`src/rtl/alu_seq.sv`:
```
// Multi-cycle ALU with valid/ready handshakes, an iterative shifter retiring
// up to SHIFT_STEP bits per cycle, and registered result and flags.
module alu_seq #(
  parameter int unsigned WIDTH      = 32,
  parameter int unsigned SHIFT_STEP = 1
) (
  input  logic             clk,
  input  logic             rst_n,
  input  logic             in_valid,
  output logic             in_ready,
  input  logic [WIDTH-1:0] in1,
  input  logic [WIDTH-1:0] in2,
  input  logic [3:0]       alu_op,
  output logic             out_valid,
  input  logic             out_ready,
  output logic [WIDTH-1:0] out,
  output logic             carry_flag,
  output logic             zero_flag,
  output logic             msb_flag
);

  localparam int unsigned SHW = $clog2(WIDTH);
  localparam int unsigned CW  = SHW + 1;

  localparam logic [3:0] OP_ADD  = 4'd0;
  localparam logic [3:0] OP_COMP = 4'd1;
  localparam logic [3:0] OP_SLL  = 4'd2;
  localparam logic [3:0] OP_SRL  = 4'd3;
  localparam logic [3:0] OP_SRA  = 4'd4;
  localparam logic [3:0] OP_DIFF = 4'd5;
  localparam logic [3:0] OP_AND  = 4'd6;
  localparam logic [3:0] OP_XOR  = 4'd7;
  localparam logic [3:0] OP_SUB  = 4'd8;
  localparam logic [3:0] OP_OR   = 4'd9;

  typedef enum logic [1:0] {IDLE, SHIFT, DONE} state_t;

  state_t           state, state_n;
  logic [WIDTH-1:0] acc, acc_n;
  logic [SHW-1:0]   cnt, cnt_n;
  logic [3:0]       op_q, op_n;
  logic [WIDTH-1:0] out_n;
  logic             carry_n, zero_n, msb_n;

  logic [WIDTH:0]   add_w, sub_w;
  logic [WIDTH-1:0] diff_idx, shifted;
  logic [CW-1:0]    step;

  // Arithmetic helpers and one shifter step of s = min(cnt, SHIFT_STEP)
  always_comb begin
    add_w    = {1'b0, in1} + {1'b0, in2};
    sub_w    = {1'b0, in1} + {1'b0, ~in2} + (WIDTH+1)'(1);
    diff_idx = WIDTH'(WIDTH);
    for (int i = WIDTH - 1; i >= 0; i--) begin
      if (in1[i] != in2[i]) diff_idx = WIDTH'(i);
    end
    step = ({1'b0, cnt} < CW'(SHIFT_STEP)) ? {1'b0, cnt} : CW'(SHIFT_STEP);
    case (op_q)
      OP_SLL:  shifted = acc << step;
      OP_SRL:  shifted = acc >> step;
      OP_SRA:  shifted = $signed(acc) >>> step;
      default: shifted = acc;
    endcase
  end

  // Next-state and datapath update
  always_comb begin
    state_n = state;
    acc_n   = acc;
    cnt_n   = cnt;
    op_n    = op_q;
    out_n   = out;
    carry_n = carry_flag;
    zero_n  = zero_flag;
    msb_n   = msb_flag;
    case (state)
      IDLE: begin
        if (in_valid) begin
          op_n    = alu_op;
          zero_n  = (in1 == '0);
          msb_n   = in1[WIDTH-1];
          carry_n = 1'b0;
          state_n = DONE;
          case (alu_op)
            OP_ADD:  begin out_n = add_w[WIDTH-1:0]; carry_n = add_w[WIDTH]; end
            OP_SUB:  begin out_n = sub_w[WIDTH-1:0]; carry_n = sub_w[WIDTH]; end
            OP_COMP: out_n = '0 - in2;
            OP_SLL, OP_SRL, OP_SRA: begin
              acc_n = in1;
              cnt_n = in2[SHW-1:0];
              out_n = in1;
              if (in2[SHW-1:0] != '0) state_n = SHIFT;
            end
            OP_DIFF: out_n = diff_idx;
            OP_AND:  out_n = in1 & in2;
            OP_XOR:  out_n = in1 ^ in2;
            OP_OR:   out_n = in1 | in2;
            default: out_n = '0;
          endcase
        end
      end
      SHIFT: begin
        acc_n = shifted;
        cnt_n = cnt - SHW'(step);
        if (cnt == SHW'(step)) begin
          out_n   = shifted;
          state_n = DONE;
        end
      end
      DONE: begin
        if (out_ready) state_n = IDLE;
      end
      default: state_n = IDLE;
    endcase
  end

  // Handshake outputs are registered copies of the next state
  always_ff @(posedge clk or negedge rst_n) begin
    if (!rst_n) begin
      state      <= IDLE;
      acc        <= '0;
      cnt        <= '0;
      op_q       <= '0;
      out        <= '0;
      carry_flag <= 1'b0;
      zero_flag  <= 1'b0;
      msb_flag   <= 1'b0;
      in_ready   <= 1'b1;
      out_valid  <= 1'b0;
    end else begin
      state      <= state_n;
      acc        <= acc_n;
      cnt        <= cnt_n;
      op_q       <= op_n;
      out        <= out_n;
      carry_flag <= carry_n;
      zero_flag  <= zero_n;
      msb_flag   <= msb_n;
      in_ready   <= (state_n == IDLE);
      out_valid  <= (state_n == DONE);
    end
  end

endmodule

```
`config.mk`:
```
export PLATFORM = asap7
export DESIGN_NAME = alu_seq
export DESIGN_NICKNAME = d
export VERILOG_FILES = /design/src/rtl/alu_seq.sv
export SDC_FILE = /design/constraint.sdc
export NUM_CORES = 1
export LEC_CHECK = 0
export BUFFER_PORTS_ARGS = -buffer_cell BUFx4_ASAP7_75t_R
export CAP_MARGIN = 20
export CORE_MARGIN = 0.75
export CORE_UTILIZATION = 55
export CORNER = TC
export CTS_CLUSTER_SIZE = 30
export DETAILED_ROUTE_END_ITERATION = 6
export PLACE_DENSITY = 0.75
export SYNTH_ARGS = -nofsm -noshare
export SYNTH_HDL_FRONTEND = slang
export SYNTH_SLANG_ARGS = --single-unit
```
`constraint.sdc`:
```
# times in ps, capacitances in fF
create_clock -name clk -period 1090 [get_ports clk]
set_clock_uncertainty 15 [all_clocks]
set_input_delay 109 -clock clk [delete_from_list [all_inputs] [get_ports clk]]
set_output_delay 109 -clock clk [all_outputs]
set_load 3 [all_outputs]
```
Word-level counts from Yosys, hierarchy flattened

Cells that the tools add are included.

Register bits after elaboration: 80
Output and inout port bits: 37
Word-level logic and storage cells: 135

Add/subtract/negate cells: 5
Order comparisons: 1
Eq/ne operators: 51
Shift operators: 3
Muxes and demuxes: 51
Bitwise operators: 4
Reduce and logical (&&, ||, !) cells: 10

Operators with widths:

| operator                                                            | number |
|---|---|
| 32-bit 2-to-1 mux                                                   | 34 |
| 32-bit one-hot mux with 8 select lines                              | 1 |
| 32-bit one-hot mux with 2 select lines                              | 2 |
| 32-bit one-hot mux with 3 select lines                              | 1 |
| 32-bit by 32-bit adder with 33-bit output                           | 2 |
| 33-bit by 1-bit adder with 33-bit output, second input constant     | 1 |
| 32-bit bitwise AND                                                  | 1 |
| 32-bit zero test                                                    | 1 |
| 1-bit != test                                                       | 32 |
| 32-bit inverter                                                     | 1 |
| 32-bit OR                                                           | 1 |
| 32-bit by 5-bit << shifter with 32-bit output                       | 1 |
| 32-bit by 5-bit right shift with 32-bit output                      | 1 |
| 32-bit by 5-bit >>> shifter with 32-bit output                      | 1 |
| 1-bit by 32-bit subtractor with 32-bit output, first input constant | 1 |
| 32-bit bitwise XOR                                                  | 1 |
| 4-bit by 3-bit == test with 1-bit output, second input constant     | 5 |
| 4-bit by 2-bit == test with 1-bit output, second input constant     | 4 |
| 5-bit 2-to-1 mux                                                    | 3 |
| 6-bit 2-to-1 mux                                                    | 2 |
| 2-bit 2-to-1 mux                                                    | 5 |
| 5-bit one-hot mux with 2 select lines                               | 1 |
| 4-bit == test, second input constant                                | 2 |
| 2-bit one-hot mux with 3 select lines                               | 1 |
| 16 further kinds                                                    | 20 |

Longest topological paths before layout

Gate-level depths: netlist (run 1).

Depth after elaboration: 36
Depth in mapped cells: 15

Worst setup path before layout (run 1)

OpenSTA, ideal clock, no wires.

Path kind: input to register
Start: input in2[4]
End: register out[31]
Data arrival time: 565.8 ps
Required time: 1066.3 ps
Path slack: 500.4 ps
Stages: 12
Buffers on the path: 1
Path through: OR5x1 -> BUFx3 -> OR5x1 -> OR3x1 -> OR3x1 -> OR5x1 -> OR3x1 -> OR2x2 -> XNOR2x1 -> AO221x1 -> OR5x1 -> OA222x2

Word-level cells in the longest chain between the ends: 9
Elaborated cells on any way between the ends: 14

Ends and longest elaborated chain:

| what                                                                              | line | source |
|---|---|---|
| from (decl)                                                                       | 12   | `input logic [WIDTH-1:0] in2,` |
| branches (longest 6 deep; another with 32-bit by 32-bit adder with 33-bit output) | n/a  |  |
| 32-bit one-hot mux with 8 select lines (*)                                        | 84   | `case (alu_op)` |
| 32-bit 2-to-1 mux (*)                                                             | 78   | `if (in_valid) begin` |
| 32-bit one-hot mux with 2 select lines (*)                                        | 76   | `case (state)` |
| to (signal assigned)                                                              | 135  | `out <= out_n;` |
| to (decl)                                                                         | 16   | `output logic [WIDTH-1:0] out,` |

Mark *: on every way between the ends. The select of a mux whose other input is x is not followed.
A chain may end at the register's enable or synchronous reset.

Worst setup path in the final report (run 1)

Start: input alu_op[3]
End: register out[19]

Word-level cells in the longest chain between the ends: 5
Elaborated cells on any way between the ends: 14

Ends and longest elaborated chain:

| what                                                                                                        | line | source |
|---|---|---|
| from (decl)                                                                                                 | 13   | `input logic [3:0] alu_op,` |
| 4-bit by 2-bit == test with 1-bit output / 4-bit by 3-bit == test with 1-bit output (equally long branches) | 84   |  |
| 3-bit OR reduction                                                                                          | 84   |  |
| 32-bit one-hot mux with 8 select lines (*)                                                                  | 84   |  |
| 32-bit 2-to-1 mux (*)                                                                                       | 78   |  |
| 32-bit one-hot mux with 2 select lines (*)                                                                  | 76   |  |

Mark *: on every way between the ends. The rest lies on a longest branch, timed or not. The select of a mux whose other input is x is not followed.

==> run metrics, run 1 <==
MaxCap Viol Count 0; commonest non-fill, non-tap cell in the layout OA21x2; critical path's slowest cell OR3x1; Die Span Y 19.42 microns; via count of the first global-routing pass 13140; FF/Latch Area 29.95 sq um; Buf/Inv on CP 3; Yosys reg bits 79; Clk Latency, worst-skew pair 66 ps; Period minus WS final 631.2 ps; proportion of register bits with asynchronous set or reset after synthesis 1.000; total of hold buffers inserted after clock tree synthesis 0; overall overflow remaining after global route 0; clock-pin slew on the worst setup and hold paths 23 ps; Max Clock Freq 1.584 GHz; proportion of layout cells with a drive suffix above 1 0.4186; DRC violation total after the first TritonRoute iteration 513; Post-CTS Setup Bufs 0; total number of nets in the final design 1654; max layer used M6; number of buffer cells added on primary ports 108; largest net degree at the start of global routing 66; synthesized area divided by synthesized cell count 0.1166 sq um; status complete, no violations; Synth cell types 39; worst min-delay path class in -> async; setup repair after global routing missed its margin false; cell type group with the largest total delay on the critical path simple AND/OR/NAND/NOR gates; # resized after CTS 0; Post-Route Setup TNS 0 ps; area added between synthesis and finish 5.852%; weighted congestion reported at the end of routability-driven placement 0.6228; # IOs 109; routed length on M4 814 microns; Final Max Slew Viols 0; Slew @ Worst Pin 275.1 ps; kind of launch point of the worst setup path input pin; Die ar. 377.1 sq um; commonest cells after routing, fill and taps aside 205 x OA21x2, 131 x INVx1, 117 x BUFx4; DRC violation count after routing 0; highest fanout seen on the critical path 34; number of nets with antenna violations after routing 0; cells on worst reg2reg path 6; Data arrival, critical path 678 ps; initial core utilization 0.5546; clock tree from TritonCTS done; Synth warnings 1; Num CTS Buffers 9; worst-case register-to-register setup slack 610 ps; Finish-stage setup viols 0; overall power 0.0006622 W; Seq/Total Area, Yosys 0.1695; HPWL Detailed 3660 microns; final design instance area without fill 187.0 sq um; maximum cell stage delay along the critical path 135 ps; Crit Path Category in -> reg; die width 19.42 microns; WL per Instance 2.837 microns; # H-tree levels 3; number of sinks driven by the clock tree 79; highest ir drop seen on vdd 1.151 mV; worst hold-check slack 38.27 ps; total detailed-routing wirelength 4869 microns; number of fill cells in the layout 1785; total area of multi-input combinational cells 130.5 sq um; global-route wire length before repair 7245 microns; Pwr per Cell Area 3542 nW/um^2; post-synthesis cell area 176.6 sq um; crit end category register; global router's overall resource usage 0.1503; Row Count 66; synthesized netlist cell count 1515; detailed-route via count 15370; Max transition margin 0.1402; WL M3 2384 microns; Final Cycle Share 0.5791; vias per std cell 8.959; Final Core Density 0.5870; M2 wire length 1550 microns; buffer type at the clock tree root BUFx4; Antenna diodes 0; area of the placeable core 318.5 sq um; number of optimization iterations in the first detailed-route pass 4; reg-to-reg startpoint out_valid$_DFF_PN0_; critical path cell sequence BUFx4, INVx1, OR3x1, BUFx3, OA21x2, OAI22x1, AND2x2, OR4x1, AO221x1, OA211x2, AO21x1; number of hold violations in the final report 0; placed cell areas 185.3 sq um; required time at the endpoint of the critical path 1136 ps; Clock Path Buffers 2; dominant synthesized flop cell DFFASRHQNx1; leakage dissipation 143.6 nW; capture point of the worst reg-to-reg path out[1]$_DFFE_PN0P_
[final cells by class]
class | count | area share
tap | 132 | 0.02059
inverter | 131 | 0.03065
tie | 79 | 0.01848
timing repair buffer | 117 | 0.06316
clock buffer | 12 | 0.007174
multi-input combinational | 1162 | 0.6979
clock inverter | 4 | 0.001871
sequential | 79 | 0.1602
[metal layers]
metal  track usage  vias up
M7               0        -
M6               0        0
M5         0.02810        4
M4         0.04302      154
M3          0.3076     1506
M2          0.3491     8199
M1               -     5511
[worst max path at each step]
stage,from,to,slack (ps),cells after the start
after CTS,alu_op[3],out[19]$_DFFE_PN0P_,482,11
after detailed placement,alu_op[3],out[19]$_DFFE_PN0P_,412,11
after global routing,alu_op[3],out[19]$_DFFE_PN0P_,463,11
final,alu_op[3],out[19]$_DFFE_PN0P_,459,11
after floorplan,in2[4],out[31]$_DFFE_PN0P_,500,12
after global placement,alu_op[3],out[19]$_DFFE_PN0P_,419,11
[logic make-up (layout without fill, tap and decap cells)]
group,after synthesis,count (layout),share of synthesized area
AO/OA/AOI/OAI,620,620,0.4045
buffers and inverters,273,264,0.09146
AND/OR/NAND/NOR,373,373,0.1898
adder cells (fa/ha/maj),63,63,0.04804
XOR/XNOR,106,106,0.09633
other,1,79,0.0002476
flip-flops,79,79,0.1695
[synthesized netlist by cell type, types with 29 or more instances]
cell type	count	area share
AND2x2	88	0.044
AND3x1	60	0.030
AO21x1	113	0.056
AO221x1	57	0.047
AOI21x1	32	0.021
BUFx2	139	0.057
DFFASRHQNx1	79	0.17
INVx1	131	0.032
MAJx2	60	0.045
NAND2x1	61	0.030
NOR2x1	54	0.027
OA21x2	205	0.12
OAI21x1	76	0.050
OAI22x1	37	0.031
OR3x1	43	0.021
XNOR2x2	76	0.069
XOR2x2	29	0.026
[flip-flops by register name, indices dropped and copies added, names as in the netlist]
| signal | flops |
|---|---|
| acc | 32 |
| out | 32 |
| cnt | 5 |
| op_q | 4 |
| carry_flag | 1 |
| in_ready | 1 |
| msb_flag | 1 |
| out_valid | 1 |
| state | 1 |
| zero_flag | 1 |
[report_power, final]
group | leakage [nW] | total [W] | switching [W] | internal, W
Combinational | 128 | 0.000418 | 0.000212 | 0.000206
Clock | 2.03 | 0.0000549 | 0.0000312 | 0.0000237
Sequential | 13.9 | 0.000189 | 0.0000453 | 0.000144
Total | 144 | 0.000662 | 0.000288 | 0.000374
[worst reg2reg max path: cells and delay by family, from the launching register on]
kind	cells	stage delay, ps
and+or+nand+nor	3	226
DFF	1	137
AOI/OAI and AO/OA	2	36
buffers and inverters	1	58
[through the flow]
stage,cells,worst slack (ps)
2_1_floorplan,1593,500.4
3_5_place_dp,1700,411.8
3_3_place_gp,1700,418.8
6_report,1716,458.8
4_1_cts,1716,481.7
5_1_grt,1716,462.7
Power figures use the tool's default switching activity.
==> run 2, diff against run 1 <==
- ABC_AREA: default -> 1
- clock period: 1090 -> 600 ps (I/O delays scaled with it)
==> run metrics, run 2 <==
maximum cell stage delay along the critical path 33 ps (-102 ps); cell type group with the largest total delay on the critical path compound AO/OA/AOI/OAI gates; area added between synthesis and finish 9.111%; Finish-stage setup viols 0 (unchanged); number of sinks driven by the clock tree 79 (unchanged); Regs by FF count acc (32), out (32), cnt (5); synthesized area divided by synthesized cell count 0.1089 sq um (-6.6%); FF/Latch Area 29.95 sq um (unchanged); Row Count 63 (-4.5%); die width 18.82 microns (-3.1%); number of buffer cells added on primary ports 108 (unchanged); Synth warnings 1 (unchanged); crit end category register; Buf/Inv on CP 3 (unchanged); DP Cell Count 1770 (+4.1%); leading post-synthesis cells by cell area DFFASRHQNx1 18%, AO21x1 17%, NOR2x1 6.2%, OAI21x1 6.0%, INVx1 5.8%; setup repair after global routing missed its margin false; max layer used M5; total detailed-routing wirelength 4434 microns (-8.9%); crit path launch in1[0]; WL M3 2144 microns (-10%); number of fill cells in the layout 1702 (-4.6%); post-synthesis cell area 165.0 sq um (-6.6%); commonest non-fill, non-tap cell in the layout AO21x1; dominant synthesized flop cell DFFASRHQNx1; total area of multi-input combinational cells 117.8 sq um (-9.7%); Post-CTS Setup Bufs 0 (unchanged); area of the placeable core 293.9 sq um (-7.7%); synthesized netlist cell count 1515 (unchanged); # resized after CTS 0 (unchanged); Max transition margin 0.2158 (+0.07563); commonest cells after routing, fill and taps aside 327 x AO21x1, 219 x INVx1, 117 x BUFx4; Crit Path Category in -> reg; Num CTS Buffers 9 (unchanged); Yosys reg bits 79 (unchanged); Max Clock Freq 1.869 GHz; proportion of layout cells with a drive suffix above 1 0.2572 (-0.1613); Data arrival, critical path 566 ps (-112 ps); clock tree from TritonCTS done; DRC violation total after the first TritonRoute iteration 440 (-14%); Final Cycle Share 0.8918; number of optimization iterations in the first detailed-route pass 4 (unchanged); proportion of register bits with asynchronous set or reset after synthesis 1.000 (unchanged); Clock Path Buffers 2 (unchanged); routed length on M4 697 microns (-14%); total number of cells along the worst setup path 25 (+14); Synth cell types 45 (+15%); global router's overall resource usage 0.1473 (-0.002983); Period minus WS final 535.1 ps; vias per std cell 8.296 (-7.4%); reg-to-reg startpoint out_valid$_DFF_PN0_; Seq/Total Area, Yosys 0.1815 (+0.01197); Pwr per Cell Area 6869 nW/um^2 (+94%); # H-tree levels 3 (unchanged); required time at the endpoint of the critical path 631 ps (-505 ps); number of nets with antenna violations after routing 0 (unchanged); Synth top area share 0.1815 (+0.01197); Slew @ Worst Pin 250.9 ps (-24.20 ps); DRC violation count after routing 0 (unchanged); Die ar. 354.2 sq um (-6.1%); M2 wire length 1511 microns (-2.5%); Antenna diodes 0 (unchanged); Clk Latency, worst-skew pair 66 ps (about the same); critical path's slowest cell FAx1; cells on worst reg2reg path 6 (unchanged); status complete, no violations; most area-hungry cell type in the Yosys netlist DFFASRHQNx1; most common library cells after synthesis 327 x AO21x1, 220 x INVx1, 116 x NOR2x1, 100 x AND2x2, 85 x OAI21x1; via count of the first global-routing pass 12710 (-3.3%); initial core utilization 0.5613 (+0.006744); kind of launch point of the worst setup path input pin; buffer type at the clock tree root BUFx4; weighted congestion reported at the end of routability-driven placement 0.6211 (-0.27%); leakage dissipation 139.7 nW (-2.7%); Final Core Density 0.6125 (+0.02543); number of hold violations in the final report 0 (unchanged); Final Max Slew Viols 0 (unchanged); CP most frequent cell AOI21x1; MaxCap Viol Count 0 (unchanged); overall overflow remaining after global route 0 (unchanged); WL per Instance 2.483 microns (-13%); HPWL Detailed 3463 microns (-5.4%); detailed-route via count 14820 (-3.6%); total of hold buffers inserted after clock tree synthesis 0 (unchanged); total number of nets in the final design 1730 (+4.6%); # IOs 109 (unchanged); global-route wire length before repair 6746 microns (-6.9%); highest fanout seen on the critical path 4 (-88%); most frequently used cell type in the post-synthesis netlist AO21x1; largest net degree at the start of global routing 80 (+21%); Die Span Y 18.82 microns (-3.1%); Final Non-Filler Cells 1786 (+4.1%); worst min-delay path class in -> async; clock-pin slew on the worst setup and hold paths 24 ps (about the same); highest ir drop seen on vdd 2.776 mV (+140%)
run 2: path summary, 6_finish.rpt:
| check | slack (ps) | endpoint |
|---|---|---|
| worst max-delay path | 65 | out[31]$_DFFE_PN0P_ |
| worst min-delay path | 5 | msb_flag$_DFFE_PN0P_ |
| worst max register to register | 150 | acc[26]$_DFFE_PN0P_ |
| worst min register to register | 40 | out[18]$_DFFE_PN0P_ |
| max in group asynchronous | 492 | acc[13]$_DFFE_PN0P_ |
| min in group clk | 12 | msb_flag$_DFFE_PN0P_ |
run 2: where the power goes:
group	internal [W]	switching [W]	total, W
clock	0.0000378	0.0000574	0.0000951
combinational	0.000363	0.000434	0.000797
sequential	0.000266	0.0000786	0.000345
run 2: per-stage QoR:
step / instance area [sq um] / hold slack [ps] / TNS, ps / power (W) / setup WS (ps)
after detailed placement: 178.5 / 41.41 / -5.884 / 0.001136 / -4.014
final: 180.0 / 5.080 / 0 / 0.001237 / 64.90
after floorplan: 168.4 / 18.33 / 0 / 0.0009877 / 43.03
after global routing: 180.0 / 8.361 / 0 / 0.001276 / 43.52
after CTS: 180.0 / 9.535 / 0 / 0.001228 / 69.55
after global placement: 178.5 / 41.38 / 0 / 0.001129 / 4.428
run 2: final cells by class:
type	instances	area share
Timing Repair Buffer	133	0.07370
Clock inverter	5	0.002187
Tie cell	79	0.01919
Sequential cell	79	0.1664
Tap cell	126	0.02041
Inverter	230	0.05710
Clock buffer	11	0.006479
Multi-Input combinational cell	1123	0.6546
run 2: logic make-up (layout without fill, tap and decap cells):
| logic type | after synthesis | count (layout) | synth area share |
|---|---|---|---|
| simple gates | 383 | 383 | 0.2233 |
| other cells | 1 | 79 | 0.0002651 |
| flops | 79 | 79 | 0.1815 |
| compound gates | 690 | 690 | 0.4419 |
| fa+ha+maj | 6 | 6 | 0.006098 |
| buf+inv | 312 | 379 | 0.1040 |
| xor+xnor | 44 | 44 | 0.04286 |
run 2: per-layer routing:
metal  GRT usage  vias up
M4       0.03312       98
M1             -     5419
M2        0.3653     7948
M6             0        0
M3        0.2944     1352
M7             0        -
M5       0.02251        0
==> run 3, diff against run 2 <==
- CORE_ASPECT_RATIO: default -> 1.25
==> run metrics, run 3 (synthesis gave the netlist of run 2 again) <==
buffer type at the clock tree root BUFx4; sequential cell fraction of total power 0.282 (+0.003); reported net switching power 0.0005664 W (-0.56%); Die Span Y 20.86 microns (+11%); Die ar. 354.5 sq um (about the same); total area of multi-input combinational cells 117.8 sq um (unchanged); commonest non-fill, non-tap cell in the layout AO21x1; part of the power in the clock network 0.079 (+0.002); number of optimization iterations in the first detailed-route pass 4 (unchanged); detailed-route via count 14670 (-0.98%); worst-case register-to-register setup slack 152 ps (+2 ps); Num CTS Buffers 9 (unchanged); overall overflow remaining after global route 0 (unchanged); Post-CTS Setup Bufs 0 (unchanged); area of the placeable core 296.1 sq um (+0.72%); kind of launch point of the worst setup path input pin; DRC violation total after the first TritonRoute iteration 459 (+4.3%); Final Cycle Share 0.8948 (+0.002977); die width 16.99 microns (-9.7%); placed cell areas 179.1 sq um (+0.36%); Regs by FF count acc (32), out (32), cnt (5); number of nets with antenna violations after routing 0 (unchanged); MaxCap Viol Count 0 (unchanged); Finish-stage setup viols 0 (unchanged); via count of the first global-routing pass 13060 (+2.8%); crit end category register; weighted congestion reported at the end of routability-driven placement 0.6331 (+1.9%); largest net degree at the start of global routing 80 (unchanged); number of sinks driven by the clock tree 79 (unchanged); global router's overall resource usage 0.1506 (+0.003309); global-route wire length before repair 6754 microns (+0.12%); Clk Latency, worst-skew pair 68 ps (+2 ps); # IOs 109 (unchanged); Final Max Slew Viols 0 (unchanged); Slew @ Worst Pin 241.6 ps (-9.366 ps); vias per std cell 8.133 (-2.0%); highest ir drop seen on vdd 4.151 mV (+50%); Final Core Density 0.6104 (-0.002039); Row Count 71 (+13%); Clock Path Buffers 2 (unchanged); Pwr per Cell Area 6842 nW/um^2 (-0.41%); # H-tree levels 3 (unchanged); number of hold violations in the final report 0 (unchanged); commonest cells after routing, fill and taps aside 327 x AO21x1, 219 x INVx1, 117 x BUFx4; required time at the endpoint of the critical path 632 ps (about the same); total number of nets in the final design 1732 (+0.12%); WL per Instance 2.433 microns (-2.0%); final design instance area without fill 180.7 sq um (+0.39%); Antenna diodes 0 (unchanged); number of fill cells in the layout 1839 (+8.0%); number of buffer cells added on primary ports 108 (unchanged); Data arrival, critical path 569 ps (+3 ps); Crit Path Category in -> reg; total of hold buffers inserted after clock tree synthesis 0 (unchanged); total detailed-routing wirelength 4390 microns (-0.99%); area added between synthesis and finish 9.535%; clock tree from TritonCTS done; Max Clock Freq 1.863 GHz (-0.33%); worst min-delay path class in -> async; switching share of power 0.4581 (-0.002513); # resized after CTS 0 (unchanged); worst hold-check slack 5.271 ps (+0.1912 ps); status complete, no violations; internal power 0.0006698 W (+0.45%); setup repair after global routing missed its margin false; proportion of layout cells with a drive suffix above 1 0.2581 (+0.0008938); leakage dissipation 140.1 nW (+0.31%); highest fanout seen on the critical path 4 (unchanged); Period minus WS final 536.9 ps (+1.786 ps); FF/Latch Area 29.95 sq um (unchanged); HPWL Detailed 3440 microns (-0.67%); clock-pin slew on the worst setup and hold paths 26 ps (+2 ps); initial core utilization 0.5573 (-0.004035); DRC violation count after routing 0 (unchanged); Max transition margin 0.2451 (+0.02927); logic gate share of total power 0.639 (-0.005)
run 3: cell count changes in the layout (fill, tap and decap cells not counted), sizes merged:
cell	delta
BUF	+3
INV	-1
run 3: final cells by class:
class | count | share of cell area
sequential | 79 | 0.1657
clock inverter | 4 | 0.001936
inverter | 230 | 0.05688
timing repair buffer | 135 | 0.07439
multi-input combinational | 1123 | 0.6520
clock buffer | 12 | 0.007019
tie | 79 | 0.01912
tap | 142 | 0.02291
run 3: worst max-delay path: stages:
cell and delay [ps]:
BUFx4 25, AND2x2 25, FAx1 24, INVx1 22, FAx1 33, AO21x1 26, AO21x1 26, NOR2x1 13
INVx1 15, AOI21x1 16, NAND2x1 17, AO21x1 25, NOR2x1 16, OAI21x1 22, OAI21x1 21, AO21x1 32
AO21x1 30, XOR2x2 36, AOI221x1 15, AO21x1 30, AO21x1 25, OAI21x1 9
run 3: layer usage:
layer	track usage	wire, microns
M4	0.03677	593
M6	0	0
M3	0.3191	2249
M5	0.02841	113
M2	0.3449	1434
M7	0	0
run 3: stage by stage:
stage | power, W | setup WS, ps | TNS [ps] | instances
finish | 0.001236 | 63.12 | 0 | 1804
global route | 0.001277 | 51.53 | 0 | 1804
CTS | 0.001228 | 72.03 | 0 | 1804
detailed placement | 0.001133 | -2.402 | -2.402 | 1788
global placement | 0.001127 | 4.170 | 0 | 1788
floorplan | 0.0009877 | 43.03 | 0 | 1593
run 3: path summary, 6_finish.rpt:
| path | from | cells past startpoint | end |
|---|---|---|---|
| setup / recovery | in1[0] | 22 | out[21]$_DFFE_PN0P_ |
| hold / removal | rst_n | 1 | out[23]$_DFFE_PN0P_ |
| setup reg to reg | out_valid$_DFF_PN0_ | 6 | out[14]$_DFFE_PN0P_ |
| hold reg to reg | out[5]$_DFFE_PN0P_ | 1 | out[5]$_DFFE_PN0P_ |
| max in group asynchronous | rst_n | 1 | in_ready$_DFF_PN1_ |
| min in group clk | alu_op[2] | 2 | op_q[2]$_DFFE_PN0P_ |
run 3: power by group through the flow:
stage                     combinational (W)  clock [W]  sequential [W]
after floorplan                    0.000655          0        0.000332
after global placement             0.000776          0        0.000351
after detailed placement           0.000781          0        0.000351
after CTS                          0.000783  0.0000984        0.000347
after global routing               0.000822   0.000103        0.000353
final                              0.000791  0.0000978        0.000348
